### config.mk
export PLATFORM = ihp-sg13g2
export DESIGN_NAME = coeff_token_flc_decoder_flat
export DESIGN_NICKNAME = d
export VERILOG_FILES = /design/src/rtl/cavlc_pkg.sv /design/src/rtl/coeff_token_flc_decoder_if.sv /design/src/rtl/coeff_token_flc_lut.sv /design/src/rtl/coeff_token_flc_decoder.sv /design/src/flat_wrapper.sv
export SDC_FILE = /design/constraint.sdc
export NUM_CORES = 1
export LEC_CHECK = 0
export BUFFER_PORTS_ARGS = -buffer_cell sg13g2_buf_4
export CAP_MARGIN = 20
export CORE_ASPECT_RATIO = 0.9
export CORE_MARGIN = 20
export CORE_UTILIZATION = 32
export CTS_BUF_LIST = sg13g2_buf_16
export CTS_CLUSTER_DIAMETER = 40
export DETAILED_ROUTE_END_ITERATION = 8
export SLEW_MARGIN = 20
export SYNTH_ARGS = -nofsm -noshare
export SYNTH_HDL_FRONTEND = slang
export SYNTH_SLANG_ARGS = --single-unit
### constraint.sdc
create_clock -name clk -period 2.35 [get_ports clk]
set_clock_uncertainty 0.2 [all_clocks]
set_input_delay 0.47 -clock clk [delete_from_list [all_inputs] [get_ports clk]]
set_output_delay 0.47 -clock clk [all_outputs]
set_load 0.02 [all_outputs]
### src/rtl/cavlc_pkg.sv
// Shared CAVLC types and constants for the coeff_token FLC path (nC >= 8 table).
// The coeff_token struct is common to the encoder-side and decoder-side lookups.
package cavlc_pkg;

  localparam int          CT_FLC_LEN = 6;
  localparam logic [5:0]  CT_FLC_TC0 = 6'b000011;
  localparam int          TC_W       = 5;
  localparam int          T1_W       = 2;
  localparam logic [2:0]  CT_CNT_LAST = 3'(CT_FLC_LEN - 1);

  typedef struct packed {
    logic [TC_W-1:0] total_coeff;
    logic [T1_W-1:0] trailing_ones;
    logic            err;
  } coeff_token_t;

  typedef enum logic {
    ST_COLLECT = 1'b0,
    ST_HOLD    = 1'b1
  } ct_state_t;

  // Observable decoder internals: FSM state, bit counter and shift register.
  typedef struct packed {
    ct_state_t  state;
    logic [2:0] cnt;
    logic [5:0] sr;
  } ct_dec_dbg_t;

endpackage

### src/rtl/coeff_token_flc_decoder_if.sv
// Bitstream-in / token-out bus of the coeff_token FLC decoder.
// Handshake: a transfer happens on a rising edge where valid and ready are both 1;
// valid must not depend on ready, and a source holds its data until that edge.
interface coeff_token_flc_decoder_if
  import cavlc_pkg::*;
#(
  parameter int CNT_WIDTH = 16
);
  logic                 bit_in;
  logic                 bit_valid;
  logic                 bit_ready;
  logic                 out_valid;
  logic                 out_ready;
  logic [TC_W-1:0]      total_coeff;
  logic [T1_W-1:0]      trailing_ones;
  logic                 code_err;
  logic                 err_sticky;
  logic [CNT_WIDTH-1:0] token_cnt;

  // master: bitstream source plus token sink; slave: the decoder
  modport master (
    output bit_in, bit_valid, out_ready,
    input  bit_ready, out_valid, total_coeff, trailing_ones,
           code_err, err_sticky, token_cnt
  );

  modport slave (
    input  bit_in, bit_valid, out_ready,
    output bit_ready, out_valid, total_coeff, trailing_ones,
           code_err, err_sticky, token_cnt
  );

endinterface

### src/rtl/coeff_token_flc_lut.sv
// Combinational map from a 6-bit coeff_token FLC codeword to (TotalCoeff, TrailingOnes).
// Codewords whose TrailingOnes would exceed TotalCoeff are reported as errors with zero fields.
module coeff_token_flc_lut
  import cavlc_pkg::*;
(
  input  logic [5:0]   code,
  output coeff_token_t token
);

  logic [TC_W-1:0] tc;
  logic [T1_W-1:0] t1;

  assign tc = {1'b0, code[5:2]} + 5'd1;
  assign t1 = code[1:0];

  always_comb begin
    token = '0;
    if (code == CT_FLC_TC0) begin
      token = '0;
    end else if ({3'b000, t1} > tc) begin
      token.err = 1'b1;
    end else begin
      token.total_coeff   = tc;
      token.trailing_ones = t1;
    end
  end

endmodule

### src/rtl/coeff_token_flc_decoder.sv
// Bit-serial H.264 CAVLC coeff_token decoder for the 6-bit fixed-length table.
// Collects codewords MSB-first and holds each decoded token until downstream takes it.
module coeff_token_flc_decoder
  import cavlc_pkg::*;
#(
  parameter int CNT_WIDTH = 16
)(
  input  logic                     clk,
  input  logic                     rst_n,
  input  logic                     flush,
  coeff_token_flc_decoder_if.slave bus,
  output ct_dec_dbg_t              dbg
);

  ct_state_t            state_q, state_d;
  logic [2:0]           cnt_q, cnt_d;
  logic [5:0]           sr_q, sr_d;
  coeff_token_t         tok_q, tok_d;
  logic                 out_valid_q, out_valid_d;
  logic                 sticky_q, sticky_d;
  logic [CNT_WIDTH-1:0] tcnt_q, tcnt_d;

  logic                 bit_ready;
  logic                 accept;
  logic [5:0]           code_next;
  coeff_token_t         dec;

  // In HOLD a bit may only enter in the cycle the pending token leaves, so no bubble is lost.
  assign bit_ready = !flush && ((state_q == ST_COLLECT) || bus.out_ready);
  assign accept    = bit_ready && bus.bit_valid;
  assign code_next = {sr_q[4:0], bus.bit_in};

  coeff_token_flc_lut u_lut (
    .code  (code_next),
    .token (dec)
  );

  always_ff @(posedge clk or negedge rst_n) begin
    if (!rst_n) begin
      state_q     <= ST_COLLECT;
      cnt_q       <= '0;
      sr_q        <= '0;
      tok_q       <= '0;
      out_valid_q <= 1'b0;
      sticky_q    <= 1'b0;
      tcnt_q      <= '0;
    end else begin
      state_q     <= state_d;
      cnt_q       <= cnt_d;
      sr_q        <= sr_d;
      tok_q       <= tok_d;
      out_valid_q <= out_valid_d;
      sticky_q    <= sticky_d;
      tcnt_q      <= tcnt_d;
    end
  end

  always_comb begin
    state_d     = state_q;
    cnt_d       = cnt_q;
    sr_d        = sr_q;
    tok_d       = tok_q;
    out_valid_d = out_valid_q;
    sticky_d    = sticky_q;
    tcnt_d      = tcnt_q;

    if (flush) begin
      state_d     = ST_COLLECT;
      cnt_d       = '0;
      sr_d        = '0;
      tok_d       = '0;
      out_valid_d = 1'b0;
      sticky_d    = 1'b0;
      tcnt_d      = '0;
    end else begin
      case (state_q)
        ST_COLLECT: begin
          if (accept) begin
            sr_d = code_next;
            if (cnt_q == CT_CNT_LAST) begin
              cnt_d       = '0;
              tok_d       = dec;
              sticky_d    = sticky_q | dec.err;
              out_valid_d = 1'b1;
              state_d     = ST_HOLD;
            end else begin
              cnt_d = cnt_q + 3'd1;
            end
          end
        end
        ST_HOLD: begin
          if (bus.out_ready) begin
            tcnt_d      = tcnt_q + CNT_WIDTH'(1);
            out_valid_d = 1'b0;
            state_d     = ST_COLLECT;
            // A bit taken alongside the token handshake starts the next codeword.
            if (accept) begin
              sr_d  = code_next;
              cnt_d = 3'd1;
            end else begin
              cnt_d = '0;
            end
          end
        end
        default: state_d = ST_COLLECT;
      endcase
    end
  end

  assign bus.bit_ready     = bit_ready;
  assign bus.out_valid     = out_valid_q;
  assign bus.total_coeff   = tok_q.total_coeff;
  assign bus.trailing_ones = tok_q.trailing_ones;
  assign bus.code_err      = tok_q.err;
  assign bus.err_sticky    = sticky_q;
  assign bus.token_cnt     = tcnt_q;

  assign dbg.state = state_q;
  assign dbg.cnt   = cnt_q;
  assign dbg.sr    = sr_q;

endmodule

### src/flat_wrapper.sv
// flat-port wrapper written by rule: the top's interface ports become plain ports
module coeff_token_flc_decoder_flat import cavlc_pkg::*;
#(
  parameter int CNT_WIDTH = 16
)
  (clk, rst_n, flush, dbg, bus_bit_in, bus_bit_valid, bus_out_ready, bus_bit_ready, bus_out_valid, bus_total_coeff, bus_trailing_ones, bus_code_err, bus_err_sticky, bus_token_cnt);
  coeff_token_flc_decoder_if #(.CNT_WIDTH(CNT_WIDTH)) bus_i ();
  input  logic clk;
  input  logic rst_n;
  input  logic flush;
  output ct_dec_dbg_t dbg;
  input wire logic [$bits(bus_i.bit_in)-1:0] bus_bit_in;
  input wire logic [$bits(bus_i.bit_valid)-1:0] bus_bit_valid;
  input wire logic [$bits(bus_i.out_ready)-1:0] bus_out_ready;
  output wire logic [$bits(bus_i.bit_ready)-1:0] bus_bit_ready;
  output wire logic [$bits(bus_i.out_valid)-1:0] bus_out_valid;
  output wire logic [$bits(bus_i.total_coeff)-1:0] bus_total_coeff;
  output wire logic [$bits(bus_i.trailing_ones)-1:0] bus_trailing_ones;
  output wire logic [$bits(bus_i.code_err)-1:0] bus_code_err;
  output wire logic [$bits(bus_i.err_sticky)-1:0] bus_err_sticky;
  output wire logic [$bits(bus_i.token_cnt)-1:0] bus_token_cnt;
  assign bus_i.bit_in = bus_bit_in;
  assign bus_i.bit_valid = bus_bit_valid;
  assign bus_i.out_ready = bus_out_ready;
  assign bus_bit_ready = bus_i.bit_ready;
  assign bus_out_valid = bus_i.out_valid;
  assign bus_total_coeff = bus_i.total_coeff;
  assign bus_trailing_ones = bus_i.trailing_ones;
  assign bus_code_err = bus_i.code_err;
  assign bus_err_sticky = bus_i.err_sticky;
  assign bus_token_cnt = bus_i.token_cnt;
  coeff_token_flc_decoder #(.CNT_WIDTH(CNT_WIDTH)) u_core (.clk(clk), .rst_n(rst_n), .flush(flush), .bus(bus_i), .dbg(dbg));
endmodule
==> run_results.csv, run 1 <==
group,metric,value,unit
sta,hold_slack,0.0914,ns
clock_network,htreeDepth,3,
sta,max_freq,598,MHz
pwr,power_density,393,nW/µm²
finish,post-route-cell-area,4230,µm²
worst_setup_path,cp.required,1.68,ns
sta,setup_tns,0,ns
floorplanning,rows,24,
floorplanning,n_tap_cell,0,
pwr,clockPowerShare,46.0,%
logic_synthesis,seq_area_frac_synth,55.5,%
clock_network,cts_tree,"built",
floorplanning,initial_core_util,33.5,%
worst_setup_path,r2r_slack,0.86,ns
hold_path,min_path_type,"reg2reg",
pwr,peakVddDrop,2.69,mV
global_route,grt_pass1_wl,9.53,mm
logic_synthesis,synthFlopType,"dfrbpq_1",
routing,finalWirelength,6.03,mm
finish,antenna_cells,0,
worst_setup_path,cp-end-kind,"output port",
floorplanning,die-width,145,µm
clock_network,cts_buffers,9,
routing,viasPerCell,5.63,
sta,rsz0062_at_grt,"false",
global_route,grt-ovfl-total,0,
logic_synthesis,syn-cell-area,3180,µm²
logic_synthesis,syn-instance-count,178,
pwr,p_leak,357,nW
worst_setup_path,path_max_fanout,6,
logic_synthesis,ys_ff_latch,36,
logic_synthesis,yosysTopAreaCell,"dfrbpq_1",
logic_synthesis,muxShareOfSynthArea,5.14,%
clock_network,root_buffer,"buf_16",
routing,postRouteAntennaNets,0,
floorplanning,dieArea,19500,µm²
clock_network,post_cts_resized,0,
hold_path,hold_depth,2,
worst_setup_path,worstSetupPathType,"in2out",
sta,tightest_slew,0.331,ns
finish,nNetsFinal,240,
worst_setup_path,worstPathArrival,1.00,ns
placed_design,gp_congestion,0.514,
sta,hold_viol,0,
logic_synthesis,syn_nets,184,
logic_synthesis,synth_compound_area_share,4.11,%
pwr,p_int,1.42,mW
worst_setup_path,r2r_start,"u_core.state_q",
floorplanning,die_h,135,µm
placed_design,dpl_cell_area,3800,µm²
sta,slew_viol_final,0,
sta,period_share,71.2,%
routing,avgRoutedWirePerCell,25.5,µm
pwr,combinationalPowerShare,3.2,%
finish,drive_above_1_share,22.5,%
clock_network,cts_buffer_depth,2,
clock_network,cts_setup_buffers,0,
worst_setup_path,r2r-end,"u_core.bus.total_coeff[4]",
logic_synthesis,yosysUniqueCellTypes,23,
finish,final_util,44.6,%
run,maxCapViolCount,0,
hold_path,holdPathEnd,"u_core.bus.err_sticky",
floorplanning,pin_count,43,
worst_setup_path,r2r.worst_path.cells,5,
placed_design,dp_hpwl,4.73,mm
global_route,grt_usage,4.49,%
worst_setup_path,cp-start-kind,"input port",
sta,layout_min_cycle_time,1.67,ns
logic_synthesis,synth_top_cell_area_share,55.5,%
pwr,p_sw,0.240,mW
pwr,swShare,14.4,%
clock_network,cts_num_sinks,36,
clock_network,ctsHoldBuffers,0,
floorplanning,core_area,9490,µm²
sta,setup_violations,0,
logic_synthesis,avgSynthCellArea,17.9,µm²
logic_synthesis,synthSimpleGateAreaFrac,24.3,%
clock_network,clk_latency,0.16,ns
hold_path,hp-start,"u_core.bus.err_sticky",
global_route,grt_max_degree,9,
logic_synthesis,synth_commonest_cells,"dfrbpq_1, nor2_1, xnor2_1",
pwr,seq_power_share,50.8,%
logic_synthesis,synth_area_leaders,"dfrbpq_1, xnor2_1, nor2_1, mux2_1, nor2b_1",
sta,drv_fanout,0,
global_route,antenna_found_initial,0,
routing,drc,0,
routing,route.vias.total,1328,
placed_design,numPortBuffers,42,
routing,drtIter0Drc,70,
logic_synthesis,yosysMostFrequentCell,"dfrbpq_1",
sta,slew_headroom,86.8,%
global_route,grt_pass1_vias,1408,
routing,dr.pass1.iters,6,
finish,area_delta_synth_final,33.1,%
run_status,status,"complete, no violations",
logic_synthesis,synth-xor-area-share,7.76,%
logic_synthesis,synth_comb_area_leader,"simple AND/OR/NAND/NOR gates",
clock_network,cts.reportedPaths.clkPinSlew,0.02,ns
logic_synthesis,ys_warn_count,1,
## cell usage in the layout (no fill, tap or decap), drive strengths merged
| master | count |
|---|---|
| nor2 | 23 |
| nand2b | 3 |
| nor3 | 11 |
| xnor2 | 14 |
| mux2 | 9 |
| nand3 | 9 |
| a21oi | 10 |
| nand2 | 12 |
| nor2b | 12 |
| a21o | 1 |
| buf | 63 |
| inv | 9 |
| nand4 | 6 |
| nor4 | 5 |
| nand3b | 1 |
| xor2 | 3 |
| o21ai | 3 |
| dfrbpq | 36 |
| and2 | 6 |
## worst max-delay path, cell delays in order
cell      delay [ns]
buf_4           0.08
nand2b_1        0.10
nor2b_1         0.20
buf_4           0.15
## layer usage
| layer | share of wire, % | track usage (%) | routed length, µm |
|---|---|---|---|
| Metal2 | 55 | 11.8 | 3310 |
| Metal3 | 45 | 6.85 | 2690 |
| Metal5 | 0 | 0 | 0 |
| Metal4 | 0.50 | 0 | 30 |
## area by class of cell
| type | instances | area [µm²] |
|---|---|---|
| sequential | 36 | 1760 |
| clock buffer | 9 | 408 |
| clock inverter | 4 | 21.8 |
| multi-input combinational | 128 | 1310 |
| inverter | 5 | 27.2 |
| timing repair buffer | 54 | 697 |
| fill | 580 | 5260 |
## kinds of logic after synthesis
group           after synthesis
mux                           9
xor+xnor                     17
simple gates                 88
buf+inv                      14
compound gates               14
flops                        36
## per-stage QoR
| step | instances | setup slack [ns] | total power [mW] |
|---|---|---|---|
| after detailed placement | 223 | 0.627 | 0.904 |
| after global routing | 236 | 0.641 | 1.70 |
| after CTS | 236 | 0.662 | 1.67 |
| after floorplan | 178 | 0.882 | 0.873 |
| final | 236 | 0.677 | 1.66 |
| after global placement | 223 | 0.659 | 0.903 |
## power by group through the flow
stage               Clock [mW]  Sequential, mW  Combinational [mW]
floorplan                    0           0.852              0.0216
global placement             0           0.850              0.0531
detailed placement           0           0.850              0.0540
CTS                      0.776           0.844              0.0545
global route             0.801           0.845              0.0578
finish                   0.764           0.844              0.0531
## worst max path at each step
stage / startpoint / to / cells after the start
final: bus_out_ready / bus_bit_ready / 4
after global routing: bus_out_ready / bus_bit_ready / 4
after CTS: bus_out_ready / bus_bit_ready / 4
after detailed placement: bus_bit_valid / u_core.bus.total_coeff[4] / 6
after global placement: bus_bit_valid / u_core.bus.total_coeff[4] / 6
after floorplan: flush / bus_bit_ready / 2
## flip-flops by register name (all words and copies together), names as in the netlist
register and cells:
u_core.bus.code_err 1, u_core.state_q 1, u_core.bus.err_sticky 1, u_core.bus.out_valid 1, u_core.cnt_q 3, u_core.bus.token_cnt 16
u_core.bus.trailing_ones 2, u_core.sr_q 6, u_core.bus.total_coeff 5
No activity file was read; power rests on OpenSTA's default activity.
==> run 2, diff against run 1 <==
ABC_AREA = 1   (was not set)
clock period = 1.6 ns   (was 2.35 ns; I/O delays follow)
==> run 2 against run 1 <==
Effect of this change: total power up 51%; synthesized cell count up 12%; global-route usage up 0.22 points; synthesized area down 1.4%; non-clock buffer count down 4; die area down 0.98%; critical path depth up 3; setup slack worse by 0.38 ns; first-iteration DRC count down 5.7%; design area down 0.47%; clock-buffer cell count unchanged; register-to-register slack worse by 0.57 ns; largest cell class unchanged.
==> run_results.csv, run 2 <==
group,metric,value,unit
run_status,status,"complete, no violations",
logic_synthesis,syn_nets,205,
sta,hold_viol,0,
sta,rsz0062_at_grt,"false",
floorplanning,dieArea,19300,µm²
routing,viasPerCell,5.59,
worst_setup_path,cp-end-kind,"flip-flop",
clock_network,cts_setup_buffers,0,
worst_setup_path,critPathTopFamily,"simple AND/OR/NAND/NOR gates",
clock_network,cts_num_sinks,36,
pwr,combinationalPowerShare,4.4,%
logic_synthesis,yosysTopAreaCell,"dfrbpq_1",
worst_setup_path,cp-start-kind,"flip-flop",
pwr,seq_power_share,50.4,%
routing,dr.pass1.iters,4,
run,maxCapViolCount,0,
logic_synthesis,synth_top_cell_area_share,56.3,%
pwr,clockPowerShare,45.3,%
clock_network,cts_buffers,9,
sta,tightest_slew,0.248,ns
worst_setup_path,r2r.worst_path.cells,7,
pwr,power_density,596,nW/µm²
finish,post-route-cell-area,4210,µm²
worst_setup_path,r2r-end,"u_core.bus.token_cnt[14]",
pwr,p_int,2.12,mW
placed_design,numPortBuffers,42,
logic_synthesis,syn-instance-count,199,
logic_synthesis,synth_commonest_cells,"nand2_1, dfrbpq_1, inv_1",
worst_setup_path,path_max_fanout,5,
finish,layout_common_cells,"buf_4, nand2_1, dfrbpq_1, inv_1, nor2_1",
routing,drtIter0Drc,66,
routing,avgRoutedWirePerCell,24.0,µm
placed_design,gp_congestion,0.514,
routing,postRouteAntennaNets,0,
logic_synthesis,yosysMostFrequentCell,"nand2_1",
clock_network,htreeDepth,3,
finish,area_delta_synth_final,34.3,%
clock_network,post_cts_resized,0,
sta,setup_violations,0,
pwr,p_sw,0.393,mW
worst_setup_path,max_stage_delay,0.23,ns
global_route,grt_pass1_wl,9.75,mm
worst_setup_path,r2r_start,"u_core.bus.token_cnt[0]",
finish,final_common_cell,"buf_4",
pwr,power.total,2.51,mW
worst_setup_path,cp_slowest_cell,"dfrbpq_1",
logic_synthesis,ys_warn_count,1,
sta,slew_viol_final,0,
global_route,antenna_found_initial,0,
floorplanning,n_tap_cell,0,
clock_network,cts_tree,"built",
routing,drc,0,
logic_synthesis,avgSynthCellArea,15.8,µm²
clock_network,root_buffer,"buf_16",
finish,antenna_cells,0,
finish,largest_reg_flops,16,
worst_setup_path,cp.required,1.44,ns
global_route,grt_pass1_vias,1561,
finish,nNetsFinal,263,
global_route,grt_usage,4.71,%
logic_synthesis,synthFlopType,"dfrbpq_1",
sta,layout_min_cycle_time,1.31,ns
pwr,peakVddDrop,9.23,mV
placed_design,dpl_cell_area,3780,µm²
logic_synthesis,ys_ff_latch,36,
logic_synthesis,syn-cell-area,3140,µm²
hold_path,hp-start,"u_core.bus.total_coeff[1]",
worst_setup_path,worstSetupPathType,"reg2reg",
floorplanning,die-width,144,µm
floorplanning,core_area,9450,µm²
worst_setup_path,crit_top_cell,"nand2_1",
logic_synthesis,yosysUniqueCellTypes,25,
routing,wl_metal4,82,µm
worst_setup_path,timing.critical_path.cells,"nand2_2, nor2_2, nand3_1, nor3_2, nand2_1, nand2_1, nor2b_2",
hold_path,min_path_type,"reg2reg",
finish,final_util,44.6,%
pwr,p_leak,356,nW
logic_synthesis,synth_area_leaders,"dfrbpq_1, nand2_1, nor2_1, inv_1, a21oi_1",
routing,finalWirelength,6.21,mm
routing,route.vias.total,1447,
finish,drive_above_1_share,26.6,%
sta,drv_fanout,0,
sta,period_share,81.7,%
hold_path,holdPathEnd,"u_core.bus.total_coeff[1]",
worst_setup_path,r2r_slack,0.29,ns
placed_design,dp_hpwl,4.89,mm
worst_setup_path,worstPathArrival,1.15,ns
sta,setup_tns,0,ns
routing,routed-wl-metal3,3.00,mm
logic_synthesis,seq_area_frac_synth,56.3,%
clock_network,ctsHoldBuffers,0,
routing,metal2Wirelength,3.13,mm
clock_network,cts_buffer_depth,2,
clock_network,cts.reportedPaths.clkPinSlew,0.02,ns
floorplanning,rows,24,
pwr,swShare,15.7,%
sta,max_freq,765,MHz
global_route,grt_max_degree,9,
floorplanning,initial_core_util,33.2,%
floorplanning,die_h,134,µm
floorplanning,pin_count,43,
worst_setup_path,critical_path_buf_inv_count,0,
hold_path,hold_depth,2,
clock_network,clk_latency,0.16,ns
global_route,grt-ovfl-total,0,
sta,slew_headroom,90.1,%
[run 2: changes by cell type after synthesis, moves of 6 or more]
cell     change
mux2_1       -8
xnor2_1     -13
nor2b_1      -8
nand2_1     +26
and2_1       -6
inv_1       +18
o21ai_1      +6
[run 2: worst max path at each step]
stage,startpoint,end,slack (ns),cells past startpoint
global route,u_core.bus.token_cnt[0],u_core.bus.token_cnt[14],0.19,7
global placement,bus_out_ready,u_core.sr_q[3],0.26,8
floorplan,flush,u_core.sr_q[1],0.31,7
finish,u_core.bus.token_cnt[0],u_core.bus.token_cnt[14],0.29,7
CTS,u_core.bus.token_cnt[0],u_core.bus.token_cnt[14],0.29,7
detailed placement,bus_out_ready,u_core.bus.token_cnt[6],0.23,9
[run 2: area by class of cell]
class,instances,area (µm²)
clock buffers,9,408
flip-flops and latches,36,1760
repair buffers,50,670
multi-input cells,134,1200
clock inverters,4,21.8
fillers,575,5240
inverters,26,147
[run 2: layer usage]
metal	GRT usage, %	part of all wire [%]	up-vias
Metal5	0	0	-
Metal4	0	1.3	0
Metal3	7.99	48	14
Metal2	11.3	50	643
Metal1	-	-	790
[run 2: logic make-up after synthesis]
family | share of synthesized area [%]
AO/OA/AOI/OAI | 8.68
XOR/XNOR | 0.926
buffers and inverters | 5.44
flip-flops | 56.3
multiplexers | 0.579
AND/OR/NAND/NOR | 28.1
[run 2: tightest hold or removal path, stage by stage, from the launching register on]
cell      delay (ns)
dfrbpq_1        0.18
nand2_1         0.04
nand2_1         0.04
[run 2: power by group through the flow]
stage | Clock, mW | Sequential (mW) | Combinational (mW)
2_1_floorplan | 0 | 1.28 | 0.0398
3_3_place_gp | 0 | 1.27 | 0.111
3_5_place_dp | 0 | 1.27 | 0.111
4_1_cts | 1.15 | 1.26 | 0.112
5_1_grt | 1.18 | 1.26 | 0.121
6_report | 1.14 | 1.26 | 0.110
[run 2: per-stage QoR]
stage / hold slack [ns] / cells / setup slack (ns)
finish: 0.0963 / 259 / 0.293
global route: 0.116 / 259 / 0.191
CTS: 0.0996 / 259 / 0.286
detailed placement: 0.0892 / 246 / 0.232
global placement: 0.0909 / 246 / 0.258
floorplan: 0.127 / 199 / 0.306
==> run 3, diff against run 2 <==
clock period = 1.4 ns   (was 1.6 ns; I/O delays follow)
==> run 3 against run 2 <==
Effect of this change: global-route usage is 0.14 points higher; final cell count increased by 2.3%; sequential share of layout area decreased by 0.43 points; critical endpoint unchanged; highest routed layer unchanged.
==> run_results.csv, run 3 (synthesis results as in run 2) <==
group,metric,value,unit
run_status,status,"complete, no violations",
clock_network,cts.reportedPaths.clkPinSlew,0.02,ns
worst_setup_path,cp-end-kind,"flip-flop",
worst_setup_path,cp_slowest_cell,"dfrbpq_1",
global_route,grt_pass1_wl,10.0,mm
worst_setup_path,path_max_fanout,5,
run,maxCapViolCount,0,
finish,multi_input_area,1200,µm²
sta,slew_viol_final,0,
sta,tightest_slew,0.252,ns
floorplanning,core_area,9450,µm²
finish,final_util,45.0,%
sta,rsz0062_at_grt,"false",
floorplanning,die_h,134,µm
floorplanning,die-width,144,µm
clock_network,clk_latency,0.16,ns
sta,period_share,88.4,%
clock_network,cts_num_sinks,36,
sta,slew_headroom,90.0,%
finish,drive_above_1_share,26.0,%
sta,max_freq,808,MHz
placed_design,dp_hpwl,4.90,mm
placed_design,placedCellCount,252,
worst_setup_path,cp.required,1.24,ns
routing,avgRoutedWirePerCell,23.6,µm
floorplanning,rows,24,
clock_network,cts_buffers,9,
routing,route.vias.total,1448,
clock_network,post_cts_resized,0,
worst_setup_path,cp-start-kind,"flip-flop",
routing,postRouteAntennaNets,0,
finish,area_delta_synth_final,35.7,%
clock_network,cts_setup_buffers,0,
pwr,peakVddDrop,6.00,mV
placed_design,gp_congestion,0.514,
routing,drtIter0Drc,28,
finish,final_common_cell,"buf_4",
finish,layout.area.seq,1760,µm²
floorplanning,pin_count,43,
finish,antenna_cells,0,
global_route,grt_usage,4.85,%
hold_path,min_path_type,"in2reg",
global_route,grt_max_degree,9,
worst_setup_path,crit_top_cell,"nand2_1",
global_route,grt-ovfl-total,0,
finish,largest_reg_flops,16,
worst_setup_path,worstPathArrival,1.08,ns
placed_design,numPortBuffers,42,
routing,dr.pass1.iters,3,
sta,hold_viol,0,
pwr,power.total,2.86,mW
sta,drv_fanout,0,
floorplanning,dieArea,19300,µm²
global_route,grt_pass1_vias,1637,
finish,nNetsFinal,269,
pwr,p_leak,350,nW
floorplanning,n_tap_cell,0,
routing,finalWirelength,6.24,mm
sta,setup_violations,0,
finish,layoutNonFillerInstCount,265,
finish,layout_common_cells,"buf_4, nand2_1, dfrbpq_1, inv_1, nor2_1",
clock_network,root_buffer,"buf_16",
clock_network,cts_tree,"built",
sta,layout_min_cycle_time,1.24,ns
routing,drc,0,
clock_network,cts_buffer_depth,2,
worst_setup_path,max_stage_delay,0.21,ns
sta,setup_tns,0,ns
global_route,antenna_found_initial,0,
floorplanning,initial_core_util,33.2,%
clock_network,ctsHoldBuffers,0,
finish,fill_cells,597,
worst_setup_path,timing.critical_path.cells,"nand2_1, nor2b_2, nand3_1, nor3_2, nand2_1, nand2_1, nor2b_2",
worst_setup_path,worstSetupPathType,"reg2reg",
clock_network,htreeDepth,3,
pwr,power_density,672,nW/µm²
routing,viasPerCell,5.46,
run 3: path summary, 6_finish.rpt:
check                                             from                           to  slack, ns  cells after the start
setup / recovery               u_core.bus.token_cnt[3]     u_core.bus.token_cnt[14]       0.16                      7
hold / removal                                   flush     u_core.bus.token_cnt[11]       0.08                      2
setup reg to reg               u_core.bus.token_cnt[3]     u_core.bus.token_cnt[14]       0.16                      7
hold reg to reg            u_core.bus.trailing_ones[0]  u_core.bus.trailing_ones[0]       0.09                      2
max in group asynchronous                        rst_n     u_core.bus.token_cnt[13]       0.54                      2
min in group asynchronous                        rst_n      u_core.bus.token_cnt[4]       0.14                      1
run 3: cell type report:
cell class                 count  area share, %
clock inverter                 4          0.512
timing repair buffer          56           16.8
multi-input combinational    134           28.2
clock buffer                   9           9.59
sequential                    36           41.4
inverter                      26           3.45
run 3: routing by layer:
layer	global-route usage, %	wire [µm]	share of wire [%]
Metal5	0	0	0
Metal4	0	20	0.32
Metal3	8.96	3110	50
Metal2	10.6	3110	50
run 3: metrics by stage:
step / cell area, µm² / setup slack [ns] / hold slack, ns
6_report: 4250 / 0.163 / 0.0809
5_1_grt: 4250 / 0.0235 / 0.0764
4_1_cts: 4250 / 0.135 / 0.0706
3_5_place_dp: 3820 / 0.0935 / 0.0907
3_3_place_gp: 3820 / 0.141 / 0.0871
2_1_floorplan: 3140 / 0.146 / 0.127
run 3: critical path: cells and delay by family, from the launching register on:
family           cells  cell delay, ns
flip-flops           1            0.21
AND/OR/NAND/NOR      7            0.72
run 3: power breakdown:
| part | total (mW) | internal (mW) | switching (mW) |
|---|---|---|---|
| registers | 1.44 | 1.43 | 0.0155 |
| logic | 0.132 | 0.0543 | 0.0776 |
| clock network | 1.28 | 0.940 | 0.345 |
